==> config.mk <==
export PLATFORM = ihp-sg13g2
export DESIGN_NAME = spi_byte_sequencer
export DESIGN_NICKNAME = d
export VERILOG_FILES = /design/src/rtl/bridge_pkg.sv /design/src/rtl/byte_fifo.sv /design/src/rtl/spi_byte_sequencer.sv
export SDC_FILE = /design/constraint.sdc
export NUM_CORES = 1
export LEC_CHECK = 0
export ABC_AREA = 1
export ABC_CLOCK_PERIOD_IN_PS = 1490
export BUFFER_PORTS_ARGS = -buffer_cell sg13g2_buf_2
export CORE_MARGIN = 18
export CORE_UTILIZATION = 53
export DETAILED_ROUTE_END_ITERATION = 10
export GPL_ROUTABILITY_DRIVEN = 0
export PLACE_DENSITY_LB_ADDON = 0.3
export SLEW_MARGIN = 15
export SYNTH_ARGS = -nofsm -noshare
export SYNTH_HDL_FRONTEND = slang
export SYNTH_SLANG_ARGS = --single-unit
==> constraint.sdc <==
create_clock -name clk -period 1.49 [get_ports clk]
set_clock_uncertainty 0.2 [all_clocks]
set_input_delay 0.298 -clock clk [delete_from_list [all_inputs] [get_ports clk]]
set_output_delay 0.298 -clock clk [all_outputs]
set_load 0.01 [all_outputs]
==> src/rtl/bridge_pkg.sv <==
// rtl/bridge_pkg.sv - shared sequencer states, constants and helpers for the SPI byte bridge
package bridge_pkg;

    typedef enum logic [1:0] {
        ST_IDLE      = 2'd0,
        ST_REQ       = 2'd1,
        ST_WAIT_RX   = 2'd2,
        ST_WAIT_DONE = 2'd3
    } seq_state_t;

    // Byte returned when the host reads an empty rx FIFO.
    localparam logic [7:0] EMPTY_READ_BYTE = 8'hFF;

    localparam int DEFAULT_TIMEOUT    = 255;
    localparam int DEFAULT_FIFO_DEPTH = 4;

    // Occupancy counters must represent 0..depth inclusive.
    function automatic int level_width(input int depth);
        return $clog2(depth) + 1;
    endfunction

endpackage

==> src/rtl/byte_fifo.sv <==
// rtl/byte_fifo.sv - byte-wide FIFO with occupancy level, used for both tx and rx buffering
//   clk, rst          : clock, asynchronous active-high reset
//   push, push_data   : write strobe and byte
//   pop               : read strobe; head advances only when non-empty
//   head              : oldest stored byte (valid when empty=0)
//   full, empty, level: occupancy status, level in 0..DEPTH
module byte_fifo
    import bridge_pkg::*;
#(
    parameter int DEPTH = DEFAULT_FIFO_DEPTH
) (
    input  logic                            clk,
    input  logic                            rst,
    input  logic                            push,
    input  logic [7:0]                      push_data,
    input  logic                            pop,
    output logic [7:0]                      head,
    output logic                            full,
    output logic                            empty,
    output logic [level_width(DEPTH)-1:0]   level
);

    localparam int PTR_W = $clog2(DEPTH);
    localparam int LVL_W = level_width(DEPTH);

    logic [7:0]       mem [DEPTH];
    logic [PTR_W-1:0] wr_ptr;
    logic [PTR_W-1:0] rd_ptr;
    logic             do_push;
    logic             do_pop;

    assign full    = (level == LVL_W'(DEPTH));
    assign empty   = (level == '0);
    assign head    = mem[rd_ptr];
    assign do_pop  = pop && !empty;
    // A push into a full FIFO is only taken when the same-cycle pop frees a slot.
    assign do_push = push && (!full || do_pop);

    always_ff @(posedge clk) begin
        if (do_push) begin
            mem[wr_ptr] <= push_data;
        end
    end

    // DEPTH is a power of two, so natural pointer overflow gives the modulo wrap.
    always_ff @(posedge clk or posedge rst) begin
        if (rst) begin
            wr_ptr <= '0;
            rd_ptr <= '0;
            level  <= '0;
        end else begin
            if (do_push) begin
                wr_ptr <= wr_ptr + 1'b1;
            end
            if (do_pop) begin
                rd_ptr <= rd_ptr + 1'b1;
            end
            case ({do_push, do_pop})
                2'b10:   level <= level + 1'b1;
                2'b01:   level <= level - 1'b1;
                default: level <= level;
            endcase
        end
    end

endmodule

==> src/rtl/spi_byte_sequencer.sv <==
// rtl/spi_byte_sequencer.sv - buffers host bytes, feeds them one at a time to an SPI master, queues replies
//   clk, rst                    : clock, asynchronous active-high reset
//   wr_data, wr_valid           : host byte push into the tx FIFO
//   rd_req, rd_data, rd_valid   : host pop from the rx FIFO, answered one cycle later
//   tx_data, tx_valid, tx_ready : byte handoff to the SPI master
//   rx_data, rx_valid, spi_busy : reply byte and activity from the SPI master
//   clr_err                     : clears the sticky flags
//   tx_ovf, rx_ovf, timeout_err : sticky error flags
//   tx_level, rx_level          : FIFO occupancy
module spi_byte_sequencer
    import bridge_pkg::*;
#(
    parameter int FIFO_DEPTH = DEFAULT_FIFO_DEPTH,
    parameter int TIMEOUT    = DEFAULT_TIMEOUT
) (
    input  logic                                 clk,
    input  logic                                 rst,
    input  logic [7:0]                           wr_data,
    input  logic                                 wr_valid,
    input  logic                                 rd_req,
    output logic [7:0]                           rd_data,
    output logic                                 rd_valid,
    output logic [7:0]                           tx_data,
    output logic                                 tx_valid,
    input  logic                                 tx_ready,
    input  logic [7:0]                           rx_data,
    input  logic                                 rx_valid,
    input  logic                                 spi_busy,
    input  logic                                 clr_err,
    output logic                                 tx_ovf,
    output logic                                 rx_ovf,
    output logic                                 timeout_err,
    output logic [level_width(FIFO_DEPTH)-1:0]   tx_level,
    output logic [level_width(FIFO_DEPTH)-1:0]   rx_level
);

    localparam int               CNT_W        = $clog2(TIMEOUT + 1);
    localparam logic [CNT_W-1:0] TIMEOUT_LAST = CNT_W'(TIMEOUT - 1);

    seq_state_t       state;
    seq_state_t       state_next;
    logic [CNT_W-1:0] cnt;
    logic [CNT_W-1:0] cnt_next;
    logic             tx_valid_next;
    logic             tx_pop;
    logic             rx_push_req;
    logic             timeout_evt;
    logic             cnt_expired;

    logic [7:0]       tx_head;
    logic             tx_full;
    logic             tx_empty;
    logic             tx_push;
    logic             tx_ovf_evt;

    logic [7:0]       rx_head;
    logic             rx_full;
    logic             rx_empty;
    logic             rx_push;
    logic             rx_ovf_evt;

    // A host byte arriving at a full tx FIFO is lost even if the sequencer pops this cycle.
    assign tx_push    = wr_valid && !tx_full;
    assign tx_ovf_evt = wr_valid && tx_full;

    // The rx side lets a same-cycle host read make room for the reply byte.
    assign rx_push    = rx_push_req && (!rx_full || rd_req);
    assign rx_ovf_evt = rx_push_req && rx_full && !rd_req;

    assign cnt_expired = (cnt == TIMEOUT_LAST);

    byte_fifo #(
        .DEPTH (FIFO_DEPTH)
    ) u_tx_fifo (
        .clk       (clk),
        .rst       (rst),
        .push      (tx_push),
        .push_data (wr_data),
        .pop       (tx_pop),
        .head      (tx_head),
        .full      (tx_full),
        .empty     (tx_empty),
        .level     (tx_level)
    );

    byte_fifo #(
        .DEPTH (FIFO_DEPTH)
    ) u_rx_fifo (
        .clk       (clk),
        .rst       (rst),
        .push      (rx_push),
        .push_data (rx_data),
        .pop       (rd_req),
        .head      (rx_head),
        .full      (rx_full),
        .empty     (rx_empty),
        .level     (rx_level)
    );

    always_ff @(posedge clk or posedge rst) begin
        if (rst) begin
            state    <= ST_IDLE;
            cnt      <= '0;
            tx_valid <= 1'b0;
            tx_data  <= '0;
        end else begin
            state    <= state_next;
            cnt      <= cnt_next;
            tx_valid <= tx_valid_next;
            if (tx_pop) begin
                tx_data <= tx_head;
            end
        end
    end

    // The wait counter restarts on every state change, so REQ and WAIT_RX each
    // get a full TIMEOUT-cycle budget. A handshake on the last budget cycle wins.
    always_comb begin
        state_next    = state;
        cnt_next      = cnt;
        tx_valid_next = tx_valid;
        tx_pop        = 1'b0;
        rx_push_req   = 1'b0;
        timeout_evt   = 1'b0;
        case (state)
            ST_IDLE: begin
                if (!tx_empty && !spi_busy) begin
                    tx_pop        = 1'b1;
                    tx_valid_next = 1'b1;
                    cnt_next      = '0;
                    state_next    = ST_REQ;
                end
            end
            ST_REQ: begin
                if (tx_ready) begin
                    tx_valid_next = 1'b0;
                    cnt_next      = '0;
                    state_next    = ST_WAIT_RX;
                end else if (cnt_expired) begin
                    timeout_evt   = 1'b1;
                    tx_valid_next = 1'b0;
                    cnt_next      = '0;
                    state_next    = ST_WAIT_DONE;
                end else begin
                    cnt_next      = cnt + 1'b1;
                end
            end
            ST_WAIT_RX: begin
                if (rx_valid) begin
                    rx_push_req   = 1'b1;
                    cnt_next      = '0;
                    state_next    = ST_WAIT_DONE;
                end else if (cnt_expired) begin
                    timeout_evt   = 1'b1;
                    cnt_next      = '0;
                    state_next    = ST_WAIT_DONE;
                end else begin
                    cnt_next      = cnt + 1'b1;
                end
            end
            ST_WAIT_DONE: begin
                // Holding here until the master is idle keeps one byte in flight.
                if (!spi_busy) begin
                    state_next = ST_IDLE;
                end
            end
            default: begin
                state_next    = ST_IDLE;
                tx_valid_next = 1'b0;
                cnt_next      = '0;
            end
        endcase
    end

    always_ff @(posedge clk or posedge rst) begin
        if (rst) begin
            rd_valid <= 1'b0;
            rd_data  <= '0;
        end else begin
            rd_valid <= rd_req;
            if (rd_req) begin
                rd_data <= rx_empty ? EMPTY_READ_BYTE : rx_head;
            end
        end
    end

    // New events take priority over clr_err so nothing is lost in the clear cycle.
    always_ff @(posedge clk or posedge rst) begin
        if (rst) begin
            tx_ovf      <= 1'b0;
            rx_ovf      <= 1'b0;
            timeout_err <= 1'b0;
        end else begin
            tx_ovf      <= tx_ovf_evt  || (tx_ovf      && !clr_err);
            rx_ovf      <= rx_ovf_evt  || (rx_ovf      && !clr_err);
            timeout_err <= timeout_evt || (timeout_err && !clr_err);
        end
    end

endmodule

==> summary.md, run 1 <==
| Metric | Value |
|---|---|
| PD cells | around 960 mW/mm² |
| Port Buffers | 50 |
| XOR/XNOR share of the synthesized area | 0.0269 |
| Crit path max-delay cell type | dlygate4sd3_1 |
| Register Area | between 0.005 and 0.006 mm² |
| Flops & latches, synth | 109 |
| Placement-stage cell area | approximately 0.010 mm² |
| GR Overflow Total | 0 |
| Inst Count DP | about 690 |
| Crit path max-delay family | buffers and inverters |
| Metal3 WL | 6580 µm |
| Post-synthesis cell count | 555 |
| Class of the worst hold path | primary input to flip-flop |
| Die H | 168 µm |
| Clock Sinks | roughly 110 |
| Hold_ws | 0.0116 ns |
| CTS tree | done |
| Total Nets Final | 746 |
| Initial antenna violation count | 0 |
| Max_slew headroom | 0.838 |
| Area of the multi-input gates | 0.00312 mm² |
| CTS H-tree depth | 4 |
| Routed Antenna Nets | 0 |
| CP dominant cell by count | nand2_2 |
| Compound-cell area share of the yosys netlist | 0.146 |
| Failing checks | fanout limit |
| Max Fanout on Critical Path | 8 |
| Yosys Warn Count | 1 |
| N_diodes | 0 |
| Metal4 wire length | 430 µm |
| Placeable Area | between 0.015 and 0.02 mm² |
| Post-Layout Cell Count | 723 |
| Die width | roughly 170 µm |
| Clock-pin slew on the worst setup and hold paths | 0.04 ns |
| Pleak | between 400 and 500 nW |
| Commonest non-fill, non-tap cell in the layout | o21ai_1 |
| Vias in the first global route | 4,116 |
| Tap cells | 0 |
| FMAX | 703 MHz |
| Synth area leader | dfrbpq_1 |
| Clk buf depth | 2 |
| Synth top area share | 0.581 |
| Fin area | around 0.011 mm² |
| Simple logic cell fraction of the synthesized area | 0.150 |
| Vias | 4,007 |
| Synthesized area | 0.00919 mm² |
| Mux contribution to synthesized area | 0.0158 |
| Fin crit share | 0.955 |
| Worst-skew pair later-pin latency | 0.34 ns |
| Drt drc | 0 |
| Critical path capture point type | flip-flop |
| Initial Utilization | 0.546 |
| CTS root buf | buf_4 |
| Max Cap Violations | 0 |
| Pins over their fanout limit | 1 |
| Synth cell types | 27 |
| Max IR drop VDD | 8790 µV |
| Most frequent cells in the layout | o21ai_1, dfrbpq_1, nand2_1 |
| DR pass1 iterations | 4 |
| Arrival time of the worst setup path | 1.43 ns |
| CP startpoint kind | primary input |
| Final Hold Fails | 0 |
| Largest net degree at the start of global routing | 17 |
| DP HPWL | 11,900 µm |
| CP Cell Sequence | dlygate4sd3_1 > buf_2 > inv_2 > nand3_1 > nand2_2 > nor2_2 > nand2_2 > buf_1 > nand2_1 > o21ai_1 |
| Max-slew violations | 0 |
| Share of layout cells above drive strength 1 | 0.138 |
| Avg Vias per Cell | approximately 5.5 |
| WP data required | 1.49 ns |
| Area contributors post-synth | dfrbpq_1, o21ai_1, nand2_1, inv_1, a21oi_1 |
| Die ar. | 0.0281 mm² |
| First-pass GRT wire length | approximately 25,000 µm |
| Final WL | 15,200 µm |
| Buf+Inv Stages, Crit Path | 4 |
| Final Setup Violations | 0 |
| DRT iter0 DRCs | approximately 240 |
| Worst slew pin tran | 0.406 ns |
| Synthesized area per cell | 16.6 µm² |
| # rows | 34 |
| Metal2 wire length | around 8200 µm |
| Area Growth Syn to Fin | 17.7% |
| GRT Total Usage | 0.0759 |
| Sequential area share after synthesis | 0.581 |
| Critical path type | primary input to flip-flop |
| Period minus WS final | 1.42 ns |
| Fill count | 860 |
| CTS Buf Count | 17 |
| Main combinational cell family by area after synthesis | simple AND/OR/NAND/NOR gates |
| Outcome | finished with violations |
| IO Pins | between 50 and 60 |
| Slowest stage delay, CP | 0.36 ns |
| Post-DR wirelength/cell | 21.0 µm |
## layer usage
metal   track usage  up-vias  part of all wire
Metal5            0        -                 0
Metal4            0        0             0.028
Metal3        0.120       93              0.43
Metal2        0.193     1768              0.54
Metal1            -     2146                 -
## state kept, by name, summed over array words and instances, names as in the netlist, 2 cells and up
signal	flops
u_tx_fifo.rd_ptr	2
cnt	8
u_tx_fifo.wr_ptr	2
u_rx_fifo.wr_ptr	2
u_tx_fifo.mem	32
u_rx_fifo.level	3
tx_data	8
u_rx_fifo.mem	32
rd_data	8
u_tx_fifo.level	3
u_rx_fifo.rd_ptr	2
state	2
## metrics by stage
stage	setup slack (ns)	utilization	TNS [ns]	power, mW
3_5_place_dp	0.0395	0.602	0	8.88
4_1_cts	0.0601	0.638	0	10.4
5_1_grt	-0.0163	0.642	-0.0731	11.0
3_3_place_gp	0.0894	0.602	0	8.71
6_report	0.0666	0.642	0	10.4
2_1_floorplan	0.229	-	0	8.02
## layout make-up
cell class                 count  area share
clock inverter                 3     0.00151
tie                           64      0.0430
clock buffer                  17      0.0362
sequential                   109       0.494
inverter                      72      0.0383
timing repair buffer         111      0.0987
multi-input combinational    347       0.288
## cells in the mapped netlist (all sizes together)
cell / instances
nand3b: 1
nor2: 26
tiehi: 1
inv: 72
buf: 26
a21oi: 32
or2: 1
xnor2: 13
nand2b: 4
nor2b: 2
nand2: 112
nand3: 15
mux2: 8
nor3: 12
dfrbpq: 109
nand4: 1
xor2: 4
o21ai: 116
## worst register-to-register path: cells and delay by family, from the launching register on
family	cells	stage delay, ns
AOI/OAI and AO/OA	1	0.13
buffers and inverters	2	0.28
DFF	1	0.23
and+or+nand+nor	4	0.38
## worst paths after layout
kind	cells after the start	slack (ns)	end	startpoint
max	10	0.07	u_rx_fifo.mem[2][0]$_DFFE_PP_	rd_req
min	3	0.01	u_rx_fifo.mem[1][6]$_DFFE_PP_	rx_data[6]
max reg2reg	7	0.12	u_tx_fifo.mem[2][0]$_DFFE_PP_	u_tx_fifo.level[0]$_DFFE_PP0P_
min reg2reg	2	0.09	rx_ovf$_DFF_PP0_	rx_ovf$_DFF_PP0_
max in group asynchronous	4	0.71	cnt[5]$_DFFE_PP0P_	rst
min in group asynchronous	2	0.03	u_rx_fifo.level[1]$_DFFE_PP0P_	rst
## what timing repair did
item | in CTS | in global routing
endpoints found under the hold margin | 23 | 3
setup buffers | 0 | 2
gates resized for setup | 0 | 5
setup endpoints to repair | 0 | 15
hold buffers | 12 | 2
## cells by family after synthesis
group           Yosys count
compound gates          148
buf+inv                  98
mux                       8
simple gates            174
xor+xnor                 17
other cells               1
flops                   109
## power by group
part	switching [mW]	total, mW	internal, mW
clock	0.666	1.48	0.817
combinational	1.53	2.62	1.09
sequential	0.522	6.25	5.73
total	2.72	10.4	7.64
Power figures use the tool's default switching activity.
==> inputs of run 2 (changes only) <==
Settings changed: ABC_CLOCK_PERIOD_IN_PS 1490 to 1640, CORE_UTILIZATION 53 to 55, PLACE_DENSITY_LB_ADDON 0.3 to 0.1.
Clock period 1.49 ns to 1.64 ns, I/O delays scaled along.
==> summary.md, run 2 (synthesis results as in run 1) <==
| Metric | Value |
|---|---|
| Post-Layout Cell Count | 711 |
| Avg Vias per Cell | 5.36 |
| Failing checks | fanout limit |
| Placement-stage cell area | 0.0101 mm² |
| Clock Sinks | 109 |
| Metal2 wire length | between 7000 and 8000 µm |
| Metal3 WL | around 6500 µm |
| CTS H-tree depth | 4 |
| Port Buffers | 50 |
| First-pass GRT wire length | around 23,000 µm |
| Final Setup Violations | 0 |
| Pleak | about 400 nW |
| Pins over their fanout limit | 1 |
| Critical path capture point type | flip-flop |
| Final WL | 14,200 µm |
| Fin crit share | 0.928 |
| Period minus WS final | 1.52 ns |
| Final worst setup slack | 0.118 ns |
| CP startpoint kind | primary input |
| Die width | 165 µm |
| CTS root buf | buf_4 |
| Outcome | finished with violations |
| Critical path type | primary input to flip-flop |
| # rows | 33 |
| IO Pins | 51 |
| Initial Utilization | 0.573 |
| Total Nets Final | 734 |
| Biggest regs | u_rx_fifo.mem x32, u_tx_fifo.mem x32 |
| Drt drc | 0 |
| Area Growth Syn to Fin | 15.4% |
| Max_slew headroom | 0.851 |
| Cts repair resizes | 0 |
| Tap cells | 0 |
| Class of the worst hold path | primary input to flip-flop |
| Max IR drop VDD | 11,000 µV |
| Placeable Area | around 0.016 mm² |
| GRT Total Usage | 0.0734 |
| Share of layout cells above drive strength 1 | 0.124 |
| CP Cell Sequence | dlygate4sd3_1 > buf_2 > nand2_1 > inv_1 > nand3_1 > buf_1 > o21ai_1 |
| CTS Buf Count | 17 |
| Initial antenna violation count | 0 |
| Post-DR wirelength/cell | 20.0 µm |
| Max Fanout on Critical Path | 6 |
| Routed Antenna Nets | 0 |
| Worst slew pin tran | 0.374 ns |
| Clock-pin slew on the worst setup and hold paths | 0.04 ns |
| Slowest stage delay, CP | 0.35 ns |
| Inst Count DP | 685 |
| Setup TNS | 0 ns |
| Vias | between 3,000 and 4,000 |
| Die H | 165 µm |
| DP HPWL | 11,100 µm |
| Metal4 wire length | 190 µm |
| Worst-skew pair later-pin latency | 0.34 ns |
| CTS tree | done |
| N_diodes | 0 |
| RSZ-0062 raised after global routing | no |
| FMAX | 657 MHz |
| Vias in the first global route | 3,954 |
| Final Hold Fails | 0 |
| Fin area | 0.0106 mm² |
| Most frequent cells in the layout | o21ai_1, dfrbpq_1, nand2_1 |
| Clk buf depth | 2 |
| PD cells | 878 mW/mm² |
| DRT iter0 DRCs | 161 |
| Die ar. | approximately 0.027 mm² |
| Max-slew violations | 0 |
| DR pass1 iterations | 4 |
| Crit path max-delay cell type | dlygate4sd3_1 |
| GR Overflow Total | 0 |
| Arrival time of the worst setup path | 1.53 ns |
| Final Util | 0.661 |
| Max Cap Violations | 0 |
| Dpl ws | 0.0995 ns |
| Commonest non-fill, non-tap cell in the layout | o21ai_1 |
| WP data required | ~1.7 ns |
| Largest net degree at the start of global routing | 17 |
-- run 2: cell types whose count changed in the layout (fill, tap and decap cells not counted), sizes merged --
cell         before  now
buf             114  112
dlygate4sd3      14    4
-- run 2: worst max-delay path: cells and delay by family --
kind | cells | cell delay [ns]
compound gates | 1 | 0.10
buf+inv | 4 | 0.73
simple gates | 2 | 0.37
-- run 2: report_power, final --
part / internal (mW) / total [mW] / switching, mW
clock: 0.742 / 1.34 / 0.594
sequential: 5.21 / 5.69 / 0.482
combinational: 0.955 / 2.28 / 1.33
total: 6.90 / 9.31 / 2.40
-- run 2: layout make-up --
type / instances / area [µm²]
fill: 794 / 5450
sequential: 109 / 5340
multi-input combinational: 347 / 3120
timing repair buffer: 99 / 860
tie: 64 / 464
inverter: 72 / 412
clock buffer: 17 / 392
clock inverter: 3 / 16.3
-- run 2: worst paths after layout --
kind | slack (ns) | cells after the start | startpoint | to
worst max-delay path | 0.12 | 7 | wr_valid | u_tx_fifo.mem[0][2]$_DFFE_PP_
worst min-delay path | 0.02 | 3 | wr_data[1] | u_tx_fifo.mem[2][1]$_DFFE_PP_
worst max register to register | 0.19 | 7 | u_tx_fifo.level[0]$_DFFE_PP0P_ | u_tx_fifo.mem[0][2]$_DFFE_PP_
worst min register to register | 0.09 | 1 | u_tx_fifo.wr_ptr[0]$_DFFE_PP0P_ | u_tx_fifo.wr_ptr[0]$_DFFE_PP0P_
max in group asynchronous | 0.77 | 3 | rst | rd_data[7]$_DFFE_PP0P_
min in group asynchronous | 0.16 | 2 | rst | u_rx_fifo.level[1]$_DFFE_PP0P_
-- run 2: metrics by stage --
stage,hold WS [ns],power (mW)
after global routing,0.00892,9.86
final,0.0221,9.31
after detailed placement,0.0818,8.01
after global placement,0.0731,7.90
after CTS,0.0154,9.36
after floorplan,0.0605,7.29
-- run 2: repair_timing --
| action | 4_1_cts | 5_1_grt |
|---|---|---|
| hold buffers | 4 | 0 |
| endpoints found under the hold margin | 5 | 0 |
| endpoints found under the setup margin | 0 | 7 |
| setup buffers | 0 | 2 |
-- run 2: per-layer routing --
metal,part of all wire,up-vias,track usage
Metal2,0.53,1652,0.176
Metal4,0.013,0,0
Metal1,-,2119,-
Metal5,0,-,0
Metal3,0.46,43,0.123
